**src/rtl/calendar_set_ctrl.sv**
```systemverilog
// Date-setting front-panel controller: steps through day/month/year edit states,
// turns key events into increment pulses, holds back the midnight carry and blinks the edited field.
module calendar_set_ctrl #(
  parameter int BLINK_HALF = 25_000_000,
  parameter int HOLD_DLY   = 50_000_000,
  parameter int RPT_PERIOD = 10_000_000,
  parameter int TIMEOUT    = 500_000_000
) (
  input  logic       Clk,
  input  logic       Reset,
  input  logic       key_mode,
  input  logic       key_inc_p,
  input  logic       key_inc_lvl,
  input  logic       full_flag_in,
  output logic [2:0] cnt_inc,
  output logic       full_flag,
  output logic       set_mode,
  output logic [7:0] blink_mask
);

  localparam int BW = $clog2(BLINK_HALF) + 1;
  localparam int HW = $clog2(HOLD_DLY) + 1;
  localparam int RW = $clog2(RPT_PERIOD) + 1;
  localparam int TW = $clog2(TIMEOUT) + 1;

  localparam logic [BW-1:0] BLINK_C   = BW'(BLINK_HALF);
  localparam logic [HW-1:0] HOLD_C    = HW'(HOLD_DLY);
  localparam logic [RW-1:0] RPT_C     = RW'(RPT_PERIOD);
  localparam logic [TW-1:0] TO_LAST_C = TW'(TIMEOUT - 1);

  typedef enum logic [1:0] {
    RUN    = 2'd0,
    S_DAY  = 2'd1,
    S_MON  = 2'd2,
    S_YEAR = 2'd3
  } state_t;

  state_t          r_state;
  state_t          w_state_nxt;

  logic [HW-1:0]   r_hold_cnt;
  logic [RW-1:0]   r_rpt_cnt;
  logic [TW-1:0]   r_to_cnt;
  logic [BW-1:0]   r_blink_cnt;
  logic            r_phase;
  logic            r_pend;
  logic [2:0]      r_cnt_inc;
  logic            r_full;
  logic            r_set_mode;
  logic [7:0]      r_blink_mask;

  logic            w_in_set;
  logic            w_active;
  logic            w_state_chg;
  logic            w_to_fire;
  logic [HW-1:0]   w_hold_inc;
  logic [RW-1:0]   w_rpt_inc;
  logic [BW-1:0]   w_blink_inc;
  logic            w_auto_ok;
  logic            w_hold_fire;
  logic            w_rpt_fire;
  logic            w_inc_fire;
  logic [2:0]      w_field_hot;
  logic [7:0]      w_field_mask;
  logic [BW-1:0]   w_blink_cnt_nxt;
  logic            w_phase_nxt;

  assign w_in_set    = (r_state != RUN);
  assign w_active    = key_mode | key_inc_p | key_inc_lvl;
  assign w_to_fire   = w_in_set && !w_active && (r_to_cnt == TO_LAST_C);
  assign w_state_chg = (w_state_nxt != r_state);

  assign w_hold_inc  = r_hold_cnt + HW'(1);
  assign w_rpt_inc   = r_rpt_cnt + RW'(1);
  assign w_blink_inc = r_blink_cnt + BW'(1);

  // Auto-repeat: first pulse when the hold count reaches HOLD_DLY, then every RPT_PERIOD cycles.
  assign w_auto_ok   = w_in_set && key_inc_lvl;
  assign w_hold_fire = w_auto_ok && (r_hold_cnt != HOLD_C) && (w_hold_inc == HOLD_C);
  assign w_rpt_fire  = w_auto_ok && (r_hold_cnt == HOLD_C) && (w_rpt_inc == RPT_C);
  assign w_inc_fire  = w_in_set && !key_mode && (key_inc_p || w_hold_fire || w_rpt_fire);

  always_comb begin
    w_state_nxt = r_state;
    case (r_state)
      RUN: begin
        if (key_mode) w_state_nxt = S_DAY;
        else          w_state_nxt = RUN;
      end
      S_DAY: begin
        if (key_mode)       w_state_nxt = S_MON;
        else if (w_to_fire) w_state_nxt = RUN;
        else                w_state_nxt = S_DAY;
      end
      S_MON: begin
        if (key_mode)       w_state_nxt = S_YEAR;
        else if (w_to_fire) w_state_nxt = RUN;
        else                w_state_nxt = S_MON;
      end
      S_YEAR: begin
        if (key_mode)       w_state_nxt = RUN;
        else if (w_to_fire) w_state_nxt = RUN;
        else                w_state_nxt = S_YEAR;
      end
      default: w_state_nxt = RUN;
    endcase
  end

  always_comb begin
    w_field_hot = 3'b000;
    case (r_state)
      S_DAY:   w_field_hot = 3'b001;
      S_MON:   w_field_hot = 3'b010;
      S_YEAR:  w_field_hot = 3'b100;
      default: w_field_hot = 3'b000;
    endcase
  end

  always_comb begin
    w_field_mask = 8'h00;
    case (w_state_nxt)
      S_DAY:   w_field_mask = 8'h03;
      S_MON:   w_field_mask = 8'h0C;
      S_YEAR:  w_field_mask = 8'hF0;
      default: w_field_mask = 8'h00;
    endcase
  end

  // Phase restarts visible on entry and on each increment so the edited digits stay readable.
  always_comb begin
    w_blink_cnt_nxt = r_blink_cnt;
    w_phase_nxt     = r_phase;
    if ((w_state_nxt == RUN) || w_state_chg || w_inc_fire) begin
      w_blink_cnt_nxt = '0;
      w_phase_nxt     = 1'b0;
    end else if (w_blink_inc == BLINK_C) begin
      w_blink_cnt_nxt = '0;
      w_phase_nxt     = ~r_phase;
    end else begin
      w_blink_cnt_nxt = w_blink_inc;
      w_phase_nxt     = r_phase;
    end
  end

  always_ff @(posedge Clk or posedge Reset) begin
    if (Reset) begin
      r_state <= RUN;
    end else begin
      r_state <= w_state_nxt;
    end
  end

  always_ff @(posedge Clk or posedge Reset) begin
    if (Reset) begin
      r_hold_cnt <= '0;
      r_rpt_cnt  <= '0;
    end else if (!w_in_set || w_state_chg || !key_inc_lvl) begin
      r_hold_cnt <= '0;
      r_rpt_cnt  <= '0;
    end else if (r_hold_cnt != HOLD_C) begin
      r_hold_cnt <= w_hold_inc;
      r_rpt_cnt  <= '0;
    end else if (w_rpt_inc == RPT_C) begin
      r_rpt_cnt  <= '0;
    end else begin
      r_rpt_cnt  <= w_rpt_inc;
    end
  end

  always_ff @(posedge Clk or posedge Reset) begin
    if (Reset) begin
      r_to_cnt <= '0;
    end else if (!w_in_set || w_active || w_to_fire) begin
      r_to_cnt <= '0;
    end else begin
      r_to_cnt <= r_to_cnt + TW'(1);
    end
  end

  // Carries seen while editing collapse into one pulse released on the first RUN cycle.
  always_ff @(posedge Clk or posedge Reset) begin
    if (Reset) begin
      r_full <= 1'b0;
      r_pend <= 1'b0;
    end else if (!w_in_set) begin
      r_full <= full_flag_in | r_pend;
      r_pend <= 1'b0;
    end else begin
      r_full <= 1'b0;
      r_pend <= r_pend | full_flag_in;
    end
  end

  always_ff @(posedge Clk or posedge Reset) begin
    if (Reset) begin
      r_blink_cnt  <= '0;
      r_phase      <= 1'b0;
      r_blink_mask <= 8'h00;
    end else begin
      r_blink_cnt  <= w_blink_cnt_nxt;
      r_phase      <= w_phase_nxt;
      r_blink_mask <= w_phase_nxt ? w_field_mask : 8'h00;
    end
  end

  always_ff @(posedge Clk or posedge Reset) begin
    if (Reset) begin
      r_cnt_inc  <= 3'b000;
      r_set_mode <= 1'b0;
    end else begin
      r_cnt_inc  <= w_inc_fire ? w_field_hot : 3'b000;
      r_set_mode <= (w_state_nxt != RUN);
    end
  end

  assign cnt_inc    = r_cnt_inc;
  assign full_flag  = r_full;
  assign set_mode   = r_set_mode;
  assign blink_mask = r_blink_mask;

endmodule

```
**config.mk**
```make
export PLATFORM = asap7
export DESIGN_NAME = calendar_set_ctrl
export DESIGN_NICKNAME = d
export VERILOG_FILES = /design/src/rtl/calendar_set_ctrl.sv
export SDC_FILE = /design/constraint.sdc
export NUM_CORES = 1
export LEC_CHECK = 0
export BUFFER_PORTS_ARGS = -buffer_cell BUFx4_ASAP7_75t_R
export CAP_MARGIN = 15
export CORE_ASPECT_RATIO = 1.1
export CORE_UTILIZATION = 62
export CORNER = WC
export DETAILED_ROUTE_END_ITERATION = 16
export GPL_TIMING_DRIVEN = 0
export PLACE_DENSITY = 0.81
export SETUP_SLACK_MARGIN = 2.0
export SLEW_MARGIN = 30
export SYNTH_ARGS = -nofsm -noshare
export SYNTH_HDL_FRONTEND = slang
export SYNTH_SLANG_ARGS = --single-unit
```
**constraint.sdc**
```tcl
# times in ps, capacitances in fF
create_clock -name Clk -period 750 [get_ports Clk]
set_input_delay 150 -clock Clk [delete_from_list [all_inputs] [get_ports Clk]]
set_output_delay 150 -clock Clk [all_outputs]
set_load 0.5 [all_outputs]
```
==> impl_metrics.py, run 1 <==
metrics = {
    "setup_path": {
        "crit_fanout": 8,
        "r2r-start": "r_rpt_cnt[1]",
        "start_kind": "flop",
        "critical_path_arrival_ps": 846,
        "cp.required_ps": 863,
        "rrSetupSlack_ps": 18,
        "crit_type": "flop to flop",
        "endpoint_kind": "flop",
        "rr_endpoint": "r_blink_cnt[10]",
        "r2r_cells": 10,
    },
    "die": {
        "die_x_um": 13.7,
        "rows": 47,
        "start_util": 0.631,
        "die_h_um": 14.8,
        "dieArea_sq_um": 203,
        "core_sq_um": 147,
        "io_pins": 19,
    },
    "sta": {
        "maxSlewHeadroom": 0.692,
        "timing.final.crit_share": 0.976,
        "skew_ps": 8.87,
        "tightest_slew_ps": 98.7,
        "grt_setup_unrepaired": "no",
        "fmax_mhz": 1370,
        "slew_violations": 0,
        "hold_violations": 0,
        "finalSetupViolations": 0,
        "period_minus_slack_ps": 732,
    },
    "power_and_ir_drop": {
        "p_int_mw": 0.216,
        "ir_drop_v": 0.00138,
        "switching_share": 0.260,
        "combPwrFrac": 0.090,
        "power_frac_seq": 0.305,
        "switchingPower_mw": 0.0763,
        "p_leak_nw": 1180,
        "pwr-share-clk": 0.606,
        "powerDensity_mw_per_mm2": 2660,
    },
    "routing": {
        "drt_iter0_markers": 188,
        "viasPerCell": 7.04,
        "wire_per_inst_um": 1.79,
        "drc": 0,
        "wl_um": 1590,
        "vias": 6223,
        "drtAntennaViolNets": 0,
        "drtPass1Iterations": 4,
    },
    "cells_and_area": {
        "fin_nets": 783,
        "fin_cells": 884,
        "diodes": 0,
        "mostFrequentLayoutCells": "DFFASRHQNx1, TIEHIx1, AND3x1, OR3x1, NAND2x1",
        "drive_above_1_share": 0.259,
        "post-route-cell-area_sq_um": 111,
        "syn_to_final_growth_pct": 18.8,
    },
    "run": {
        "cap_violations": 0,
    },
    "clock_network": {
        "numCtsBuffers": 17,
        "numClockSinks": 120,
        "cts_hold_buf": 0,
        "clk_latency_ps": 124,
        "clock_path_buffers": 2,
        "clockRootBuffer": "BUFx4",
        "htree_levels": 4,
        "clkTransAtPathRegs_ps": 20,
        "cts_tree": "built",
    },
    "yosys": {
        "seq_area_frac_synth": 0.489,
        "ys_seq_elements": 120,
        "syn-mean-instance-area_sq_um": 0.153,
        "syn-cell-area_sq_um": 93.0,
        "syn_inst": 608,
        "synth_top_area_cell": "DFFASRHQNx1",
        "synth.area.top_cells": "DFFASRHQNx1, AND3x1, XOR2x2, OR3x1, NAND2x1",
        "ys_types": 32,
        "yosys_warnings": 1,
        "netlist.area_leader.share": 0.489,
    },
    "run_status": {
        "status": "complete, no violations",
    },
    "global_routing": {
        "busiest_layer": "M2",
        "grt_max_degree": 25,
        "grt_overflow": 0,
        "first_global_vias": 5639,
        "grt_util_all_layers": 0.0996,
        "grt.m3_usage": 0.205,
        "grt_pass1_wl_um": 2650,
        "grtUsagem2": 0.229,
        "m4_usage": 0.0321,
    },
    "placed_design": {
        "io_buffers": 18,
        "place_congestion": 0.531,
        "dpl.hpwl_um": 1160,
        "postPlaceCellArea_sq_um": 104,
        "dpl.cell_count": 844,
    },
    "min_path": {
        "hp-class": "input pin to asynchronous set/reset pin",
    },
}
-- final cells by class --
type / instances / area [sq um]
flip-flops and latches: 120 / 45.5
multi-input cells: 413 / 43.2
fillers: 673 / 36.8
clock buffers: 30 / 5.61
tie cells: 120 / 5.25
repair buffers: 31 / 3.73
well taps: 94 / 2.74
plain buffers: 34 / 2.49
inverters: 40 / 1.79
clock inverters: 2 / 0.175
-- worst max-delay path, cell delays in order, from the launching register on --
cell,delay [ps]
DFFASRHQNx1,112
OR4x1,65
BUFx2,47
OR3x1,75
OR5x1,94
OA21x2,47
OR4x1,60
OA33x2,86
AND2x4,46
OA211x2,57
BUFx2,30
-- Yosys cell counts --
library cell / number
OR3x1: 49
NOR3x1: 7
OAI21x1: 27
OR4x1: 29
INVx1: 40
AO21x1: 10
OA22x2: 1
AND2x2: 24
AOI211x1: 1
AND2x4: 1
XNOR2x2: 12
AND3x1: 77
NOR2x1: 21
XOR2x2: 27
BUFx2: 33
AND4x1: 15
OA33x2: 1
AOI21x1: 2
AOI22x1: 2
OA21x2: 6
BUFx3: 1
OR5x1: 14
AND5x1: 2
OA31x2: 2
TIEHIx1: 1
AO31x2: 3
OA211x2: 10
NAND2x1: 47
XNOR2x1: 2
DFFASRHQNx1: 120
OR2x2: 19
NAND3x1: 2
-- per-stage QoR --
stage          setup TNS, ps  hold WS (ps)  setup slack, ps  power, mW   util
2_1_floorplan              0          98.6             31.9      0.110      -
3_3_place_gp          -17827           103             -154      0.115  0.698
3_5_place_dp               0           104             15.7      0.117  0.707
4_1_cts                    0          54.7             8.52      0.294  0.746
5_1_grt                    0          49.1             4.57      0.302  0.750
6_report                   0          55.6             17.7      0.294  0.750
-- flip-flops by register name (all words and copies together), names as in the netlist, 2 cells and up --
signal	flops
cnt_inc	3
blink_mask	3
r_rpt_cnt	25
r_blink_cnt	26
r_to_cnt	30
r_hold_cnt	27
r_state	2
-- kinds of logic after synthesis --
group,count (synthesis),synth area share
buffers and inverters,74,0.0456
xor gates and xnor gates,41,0.0710
AOI/OAI and AO/OA,65,0.0853
DFF,120,0.489
other,1,0.000470
and+or+nand+nor,307,0.308
-- what timing repair did --
item,in CTS,in global routing
setup buffers,0,8
gates resized for setup,0,1
setup endpoints to repair,0,12
-- per-layer routing --
metal,up-vias,wire length [um]
M7,-,0
M6,0,0
M5,0,20
M4,26,151
M3,334,844
M2,3529,570
M1,2334,-
-- worst max path at each step --
stage / start / endpoint / slack (ps) / cells after the start
after global routing: r_blink_cnt[1] / blink_mask[3] / 5 / 9
after global placement: Reset / r_to_cnt[18] / -154 / 2
after detailed placement: r_hold_cnt[0] / r_blink_cnt[10] / 16 / 9
after CTS: r_hold_cnt[0] / r_blink_cnt[10] / 9 / 9
after floorplan: Reset / blink_mask[1] / 32 / 1
final: r_rpt_cnt[1] / r_blink_cnt[10] / 18 / 10
-- power by group through the flow --
stage | registers (mW) | clock network, mW | logic (mW)
6_report | 0.0895 | 0.178 | 0.0263
5_1_grt | 0.0896 | 0.184 | 0.0279
4_1_cts | 0.0896 | 0.179 | 0.0256
3_5_place_dp | 0.0915 | 0 | 0.0255
3_3_place_gp | 0.0915 | 0 | 0.0234
2_1_floorplan | 0.0911 | 0 | 0.0187
No activity file was read; power rests on OpenSTA's default activity.
==> inputs of run 2 (changes only) <==
CAP_MARGIN = 20   (was 15)
CORE_UTILIZATION = 45   (was 62)
PLACE_DENSITY = unset   (was 0.81)
REMOVE_ABC_BUFFERS = 1   (was unset)
==> impl_metrics.py, run 2 (synthesis results as in run 1) <==
metrics = {
    "cells_and_area": {
        "largest_register_ffs": 30,
        "syn_to_final_growth_pct": 17.5,
        "diodes": 0,
        "regMostFlops": "r_to_cnt",
        "mostFrequentLayoutCells": "DFFASRHQNx1, TIEHIx1, AND3x1, OR3x1, NAND2x1",
        "drive_above_1_share": 0.240,
        "largest_registers": "r_to_cnt (30), r_hold_cnt (27), r_blink_cnt (26)",
        "fin_nets": 762,
        "fillers": 1033,
    },
    "global_routing": {
        "grt_pass1_wl_um": 2640,
        "grt_overflow": 0,
        "grt_util_all_layers": 0.0753,
        "first_global_vias": 5561,
        "grt_max_degree": 26,
    },
    "sta": {
        "fmax_mhz": 1360,
        "skew_ps": 9.23,
        "grt_setup_unrepaired": "yes",
        "finalSetupViolations": 0,
        "hold_slack_ps": 53.7,
        "hold_violations": 0,
        "worst_slack_ps": 15.7,
        "slew_violations": 0,
        "timing.final.crit_share": 0.979,
        "period_minus_slack_ps": 734,
        "tightest_slew_ps": 139,
        "maxSlewHeadroom": 0.564,
    },
    "clock_network": {
        "numCtsBuffers": 17,
        "clock_path_buffers": 2,
        "cts_tree": "built",
        "clkTransAtPathRegs_ps": 20,
        "numClockSinks": 120,
        "clockRootBuffer": "BUFx4",
        "htree_levels": 4,
        "clk_latency_ps": 123,
    },
    "die": {
        "io_pins": 19,
        "rows": 55,
        "die_x_um": 15.7,
        "core_sq_um": 203,
        "dieArea_sq_um": 268,
        "die_h_um": 17.1,
        "start_util": 0.458,
    },
    "routing": {
        "vias": 6067,
        "wl_um": 1600,
        "viasPerCell": 6.93,
        "drtPass1Iterations": 4,
        "m3_length_um": 827,
        "drtAntennaViolNets": 0,
        "dr_wl_m4_um": 95,
        "drt_iter0_markers": 163,
        "wire_per_inst_um": 1.83,
        "drc": 0,
        "m2_length_um": 650,
    },
    "setup_path": {
        "endpoint_kind": "flop",
        "critPathLaunch": "r_rpt_cnt[0]",
        "crit_fanout": 25,
        "rr_endpoint": "r_blink_cnt[10]",
        "cp.required_ps": 858,
        "start_kind": "flop",
        "rrSetupSlack_ps": 16,
        "cp_slowest_cell": "DFFASRHQNx1",
        "crit_type": "flop to flop",
        "crit_chain": "OR4x2, OR3x1, OR5x1, OA21x2, OR4x1, OA33x2, AND2x6, OA211x2",
        "critical_path_arrival_ps": 842,
        "max_stage_delay_ps": 118,
        "r2r_cells": 8,
        "r2r-start": "r_rpt_cnt[0]",
    },
    "placed_design": {
        "place_ws_ps": -43.8,
        "place_congestion": 0.550,
        "io_buffers": 18,
        "dpl.hpwl_um": 1140,
    },
    "power_and_ir_drop": {
        "p_leak_nw": 1140,
        "powerDensity_mw_per_mm2": 2550,
        "power_mw": 0.279,
        "ir_drop_v": 0.00105,
    },
    "run": {
        "cap_violations": 0,
    },
    "min_path": {
        "hp-class": "input pin to asynchronous set/reset pin",
    },
    "run_status": {
        "status": "complete, no violations",
    },
}
[run 2: cell types whose count changed in the layout (fill, tap and decap cells not counted), sizes merged]
cell  before  now
BUF       95   73
INV       42   40
[run 2: metal layers]
layer	GRT usage	share of wire
M2	0.175	0.41
M3	0.153	0.52
M4	0.0193	0.059
M5	0.0211	0.016
M6	0	0
M7	0	0
[run 2: how the worst max path moves through the flow]
| stage | cells after the start | end | slack, ps |
|---|---|---|---|
| 2_1_floorplan | 8 | r_blink_cnt[10] | 26 |
| 3_3_place_gp | 2 | r_to_cnt[14] | -173 |
| 3_5_place_dp | 8 | r_blink_cnt[10] | -44 |
| 4_1_cts | 8 | r_blink_cnt[10] | 0.2 |
| 5_1_grt | 8 | r_blink_cnt[10] | -0.6 |
| 6_report | 8 | r_blink_cnt[10] | 16 |
[run 2: layout make-up]
cell class	instances	area (sq um)	share of cell area
Sequential cell	120	45.5	0.416
Multi-Input combinational cell	413	43.3	0.396
Tie cell	120	5.25	0.0480
Clock buffer	29	5.10	0.0467
Timing Repair Buffer	44	5.10	0.0467
Tap cell	110	3.21	0.0294
Inverter	40	1.79	0.0164
[run 2: repair_timing]
item / CTS / global route
setup buffers: 6 / 6
hold buffers: 0 / 0
pin swaps: 4 / 2
endpoints found under the setup margin: 28 / 24
resized for setup: 3 / 2
[run 2: through the flow]
stage | setup TNS (ps) | instance area [sq um] | std cells | utilization
after detailed placement | -322 | 103 | 835 | 0.509
after global routing | -0.587 | 109 | 876 | 0.538
after CTS | 0 | 109 | 870 | 0.536
after floorplan | 0 | 95.7 | 693 | -
after global placement | -20823 | 101 | 821 | 0.497
final | 0 | 109 | 876 | 0.538
[run 2: report_power, final]
| group | leakage, nW | total (mW) | switching [mW] | internal, mW |
|---|---|---|---|---|
| sequential | 219 | 0.0893 | 0.00219 | 0.0869 |
| clock | 102 | 0.163 | 0.0554 | 0.107 |
| combinational | 824 | 0.0267 | 0.0159 | 0.0100 |
| total | 1140 | 0.279 | 0.0734 | 0.204 |
[run 2: critical path, delay by kind of cell (launching register included)]
| kind | cells | cell delay [ps] |
|---|---|---|
| AOI/OAI and AO/OA | 3 | 198 |
| DFF | 1 | 118 |
| and+or+nand+nor | 5 | 398 |
==> inputs of run 3 (changes only) <==
TNS_END_PERCENT = 30   (was unset)
clock period = 941 ps   (was 750 ps; I/O delays follow)
==> impl_metrics.py, run 3 (synthesis results as in run 1) <==
metrics = {
    "power_and_ir_drop": {
        "powerDensity_mw_per_mm2": 2050,
        "combPwrFrac": 0.093,
        "ir_drop_v": 0.000843,
        "switchingPower_mw": 0.0582,
        "switching_share": 0.262,
        "p_int_mw": 0.162,
        "power_mw": 0.222,
        "power_frac_seq": 0.323,
        "pwr-share-clk": 0.584,
        "p_leak_nw": 1120,
    },
    "placed_design": {
        "io_buffers": 18,
        "place_ws_ps": 147,
        "dpl.hpwl_um": 1140,
        "place_congestion": 0.550,
        "postPlaceCellArea_sq_um": 103,
    },
    "clock_network": {
        "numClockSinks": 120,
        "clockRootBuffer": "BUFx4",
        "clkTransAtPathRegs_ps": 20,
        "clock_path_buffers": 2,
        "htree_levels": 4,
        "cts_tree": "built",
        "cts-resized-gates": 0,
        "clk_latency_ps": 123,
        "numCtsBuffers": 17,
        "cts_hold_buf": 0,
        "postCtsSetupBuffers": 0,
    },
    "routing": {
        "drtAntennaViolNets": 0,
        "drtPass1Iterations": 4,
        "drc": 0,
        "vias": 5993,
        "drt_iter0_markers": 169,
        "wl_um": 1580,
        "viasPerCell": 6.94,
        "wire_per_inst_um": 1.82,
    },
    "cells_and_area": {
        "syn_to_final_growth_pct": 16.4,
        "drive_above_1_share": 0.223,
        "post-route-cell-area_sq_um": 108,
        "mostFrequentLayoutCells": "DFFASRHQNx1, TIEHIx1, AND3x1, OR3x1, NAND2x1",
        "seqCellArea_sq_um": 45.5,
        "largest_register_ffs": 30,
        "largest_registers": "r_to_cnt (30), r_hold_cnt (27), r_blink_cnt (26)",
        "regMostFlops": "r_to_cnt",
        "fin_nets": 750,
        "diodes": 0,
        "multi_input_area_sq_um": 43.2,
        "fillers": 1033,
    },
    "global_routing": {
        "grt_max_degree": 26,
        "grt_pass1_wl_um": 2620,
        "grt_overflow": 0,
        "grt_util_all_layers": 0.0748,
        "first_global_vias": 5528,
    },
    "sta": {
        "maxSlewHeadroom": 0.380,
        "fmax_mhz": 1240,
        "hold_violations": 0,
        "worst_slack_ps": 135,
        "skew_ps": 9.55,
        "fin_setup_tns_ps": 0,
        "timing.final.crit_share": 0.856,
        "finalSetupViolations": 0,
        "grt_setup_unrepaired": "no",
        "tightest_slew_ps": 198,
        "period_minus_slack_ps": 806,
        "hold_slack_ps": 92.0,
        "slew_violations": 0,
    },
    "die": {
        "io_pins": 19,
        "dieArea_sq_um": 268,
        "die_h_um": 17.1,
        "start_util": 0.458,
        "core_sq_um": 203,
        "rows": 55,
        "die_x_um": 15.7,
    },
    "setup_path": {
        "crit_fanout": 25,
        "critical_path_arrival_ps": 914,
        "endpoint_kind": "flop",
        "cp.required_ps": 1049,
        "start_kind": "flop",
        "r2r-start": "r_hold_cnt[0]",
        "crit_type": "flop to flop",
        "critPathLaunch": "r_hold_cnt[0]",
    },
    "run": {
        "cap_violations": 0,
    },
    "run_status": {
        "status": "complete, no violations",
    },
    "min_path": {
        "hp-class": "input pin to asynchronous set/reset pin",
    },
}
==> run 3: cell count changes in the layout (fill, tap and decap cells not counted), sizes merged <==
cell,before,now
BUF,73,61
==> run 3: power groups by stage <==
stage,logic (mW),clock network [mW],registers [mW]
global route,0.0221,0.135,0.0717
detailed placement,0.0206,0,0.0731
floorplan,0.0140,0,0.0727
finish,0.0207,0.129,0.0715
CTS,0.0207,0.131,0.0716
global placement,0.0179,0,0.0731
==> run 3: per-layer routing <==
metal | GRT usage | routed length (um) | up-vias
M7 | 0 | 0 | -
M6 | 0 | 0 | 0
M5 | 0.0211 | 27 | 0
M4 | 0.0193 | 93 | 26
M3 | 0.151 | 810 | 214
M2 | 0.175 | 643 | 3489
M1 | - | - | 2264
==> run 3: layout make-up <==
class / instances / area share
sequential: 120 / 0.420
multi-input combinational: 413 / 0.399
tie: 120 / 0.0485
clock buffer: 29 / 0.0471
timing repair buffer: 32 / 0.0390
tap: 110 / 0.0296
inverter: 40 / 0.0166
==> run 3: metrics by stage <==
stage / util / cells
global route: 0.534 / 864
global placement: 0.497 / 821
CTS: 0.534 / 864
detailed placement: 0.509 / 835
finish: 0.534 / 864
floorplan: - / 693
==> run 3: path summary, 6_finish.rpt <==
kind	to	slack (ps)	depth (start not counted)
min reg2reg	r_rpt_cnt[3]	105	2
min in group Clk	r_rpt_cnt[3]	105	2
max in group asynchronous	r_to_cnt[8]	674	5
max reg2reg	r_blink_cnt[10]	135	8
min	r_rpt_cnt[0]	92	2
max	r_blink_cnt[10]	135	8
==> run 3: critical path: stages, from the launching register on <==
cell	delay [ps]
DFFASRHQNx1	122
OR5x1	102
OR4x1	135
OR4x1	100
XNOR2x1	47
OR4x1	61
OA33x2	81
AND2x4	63
OA211x2	70
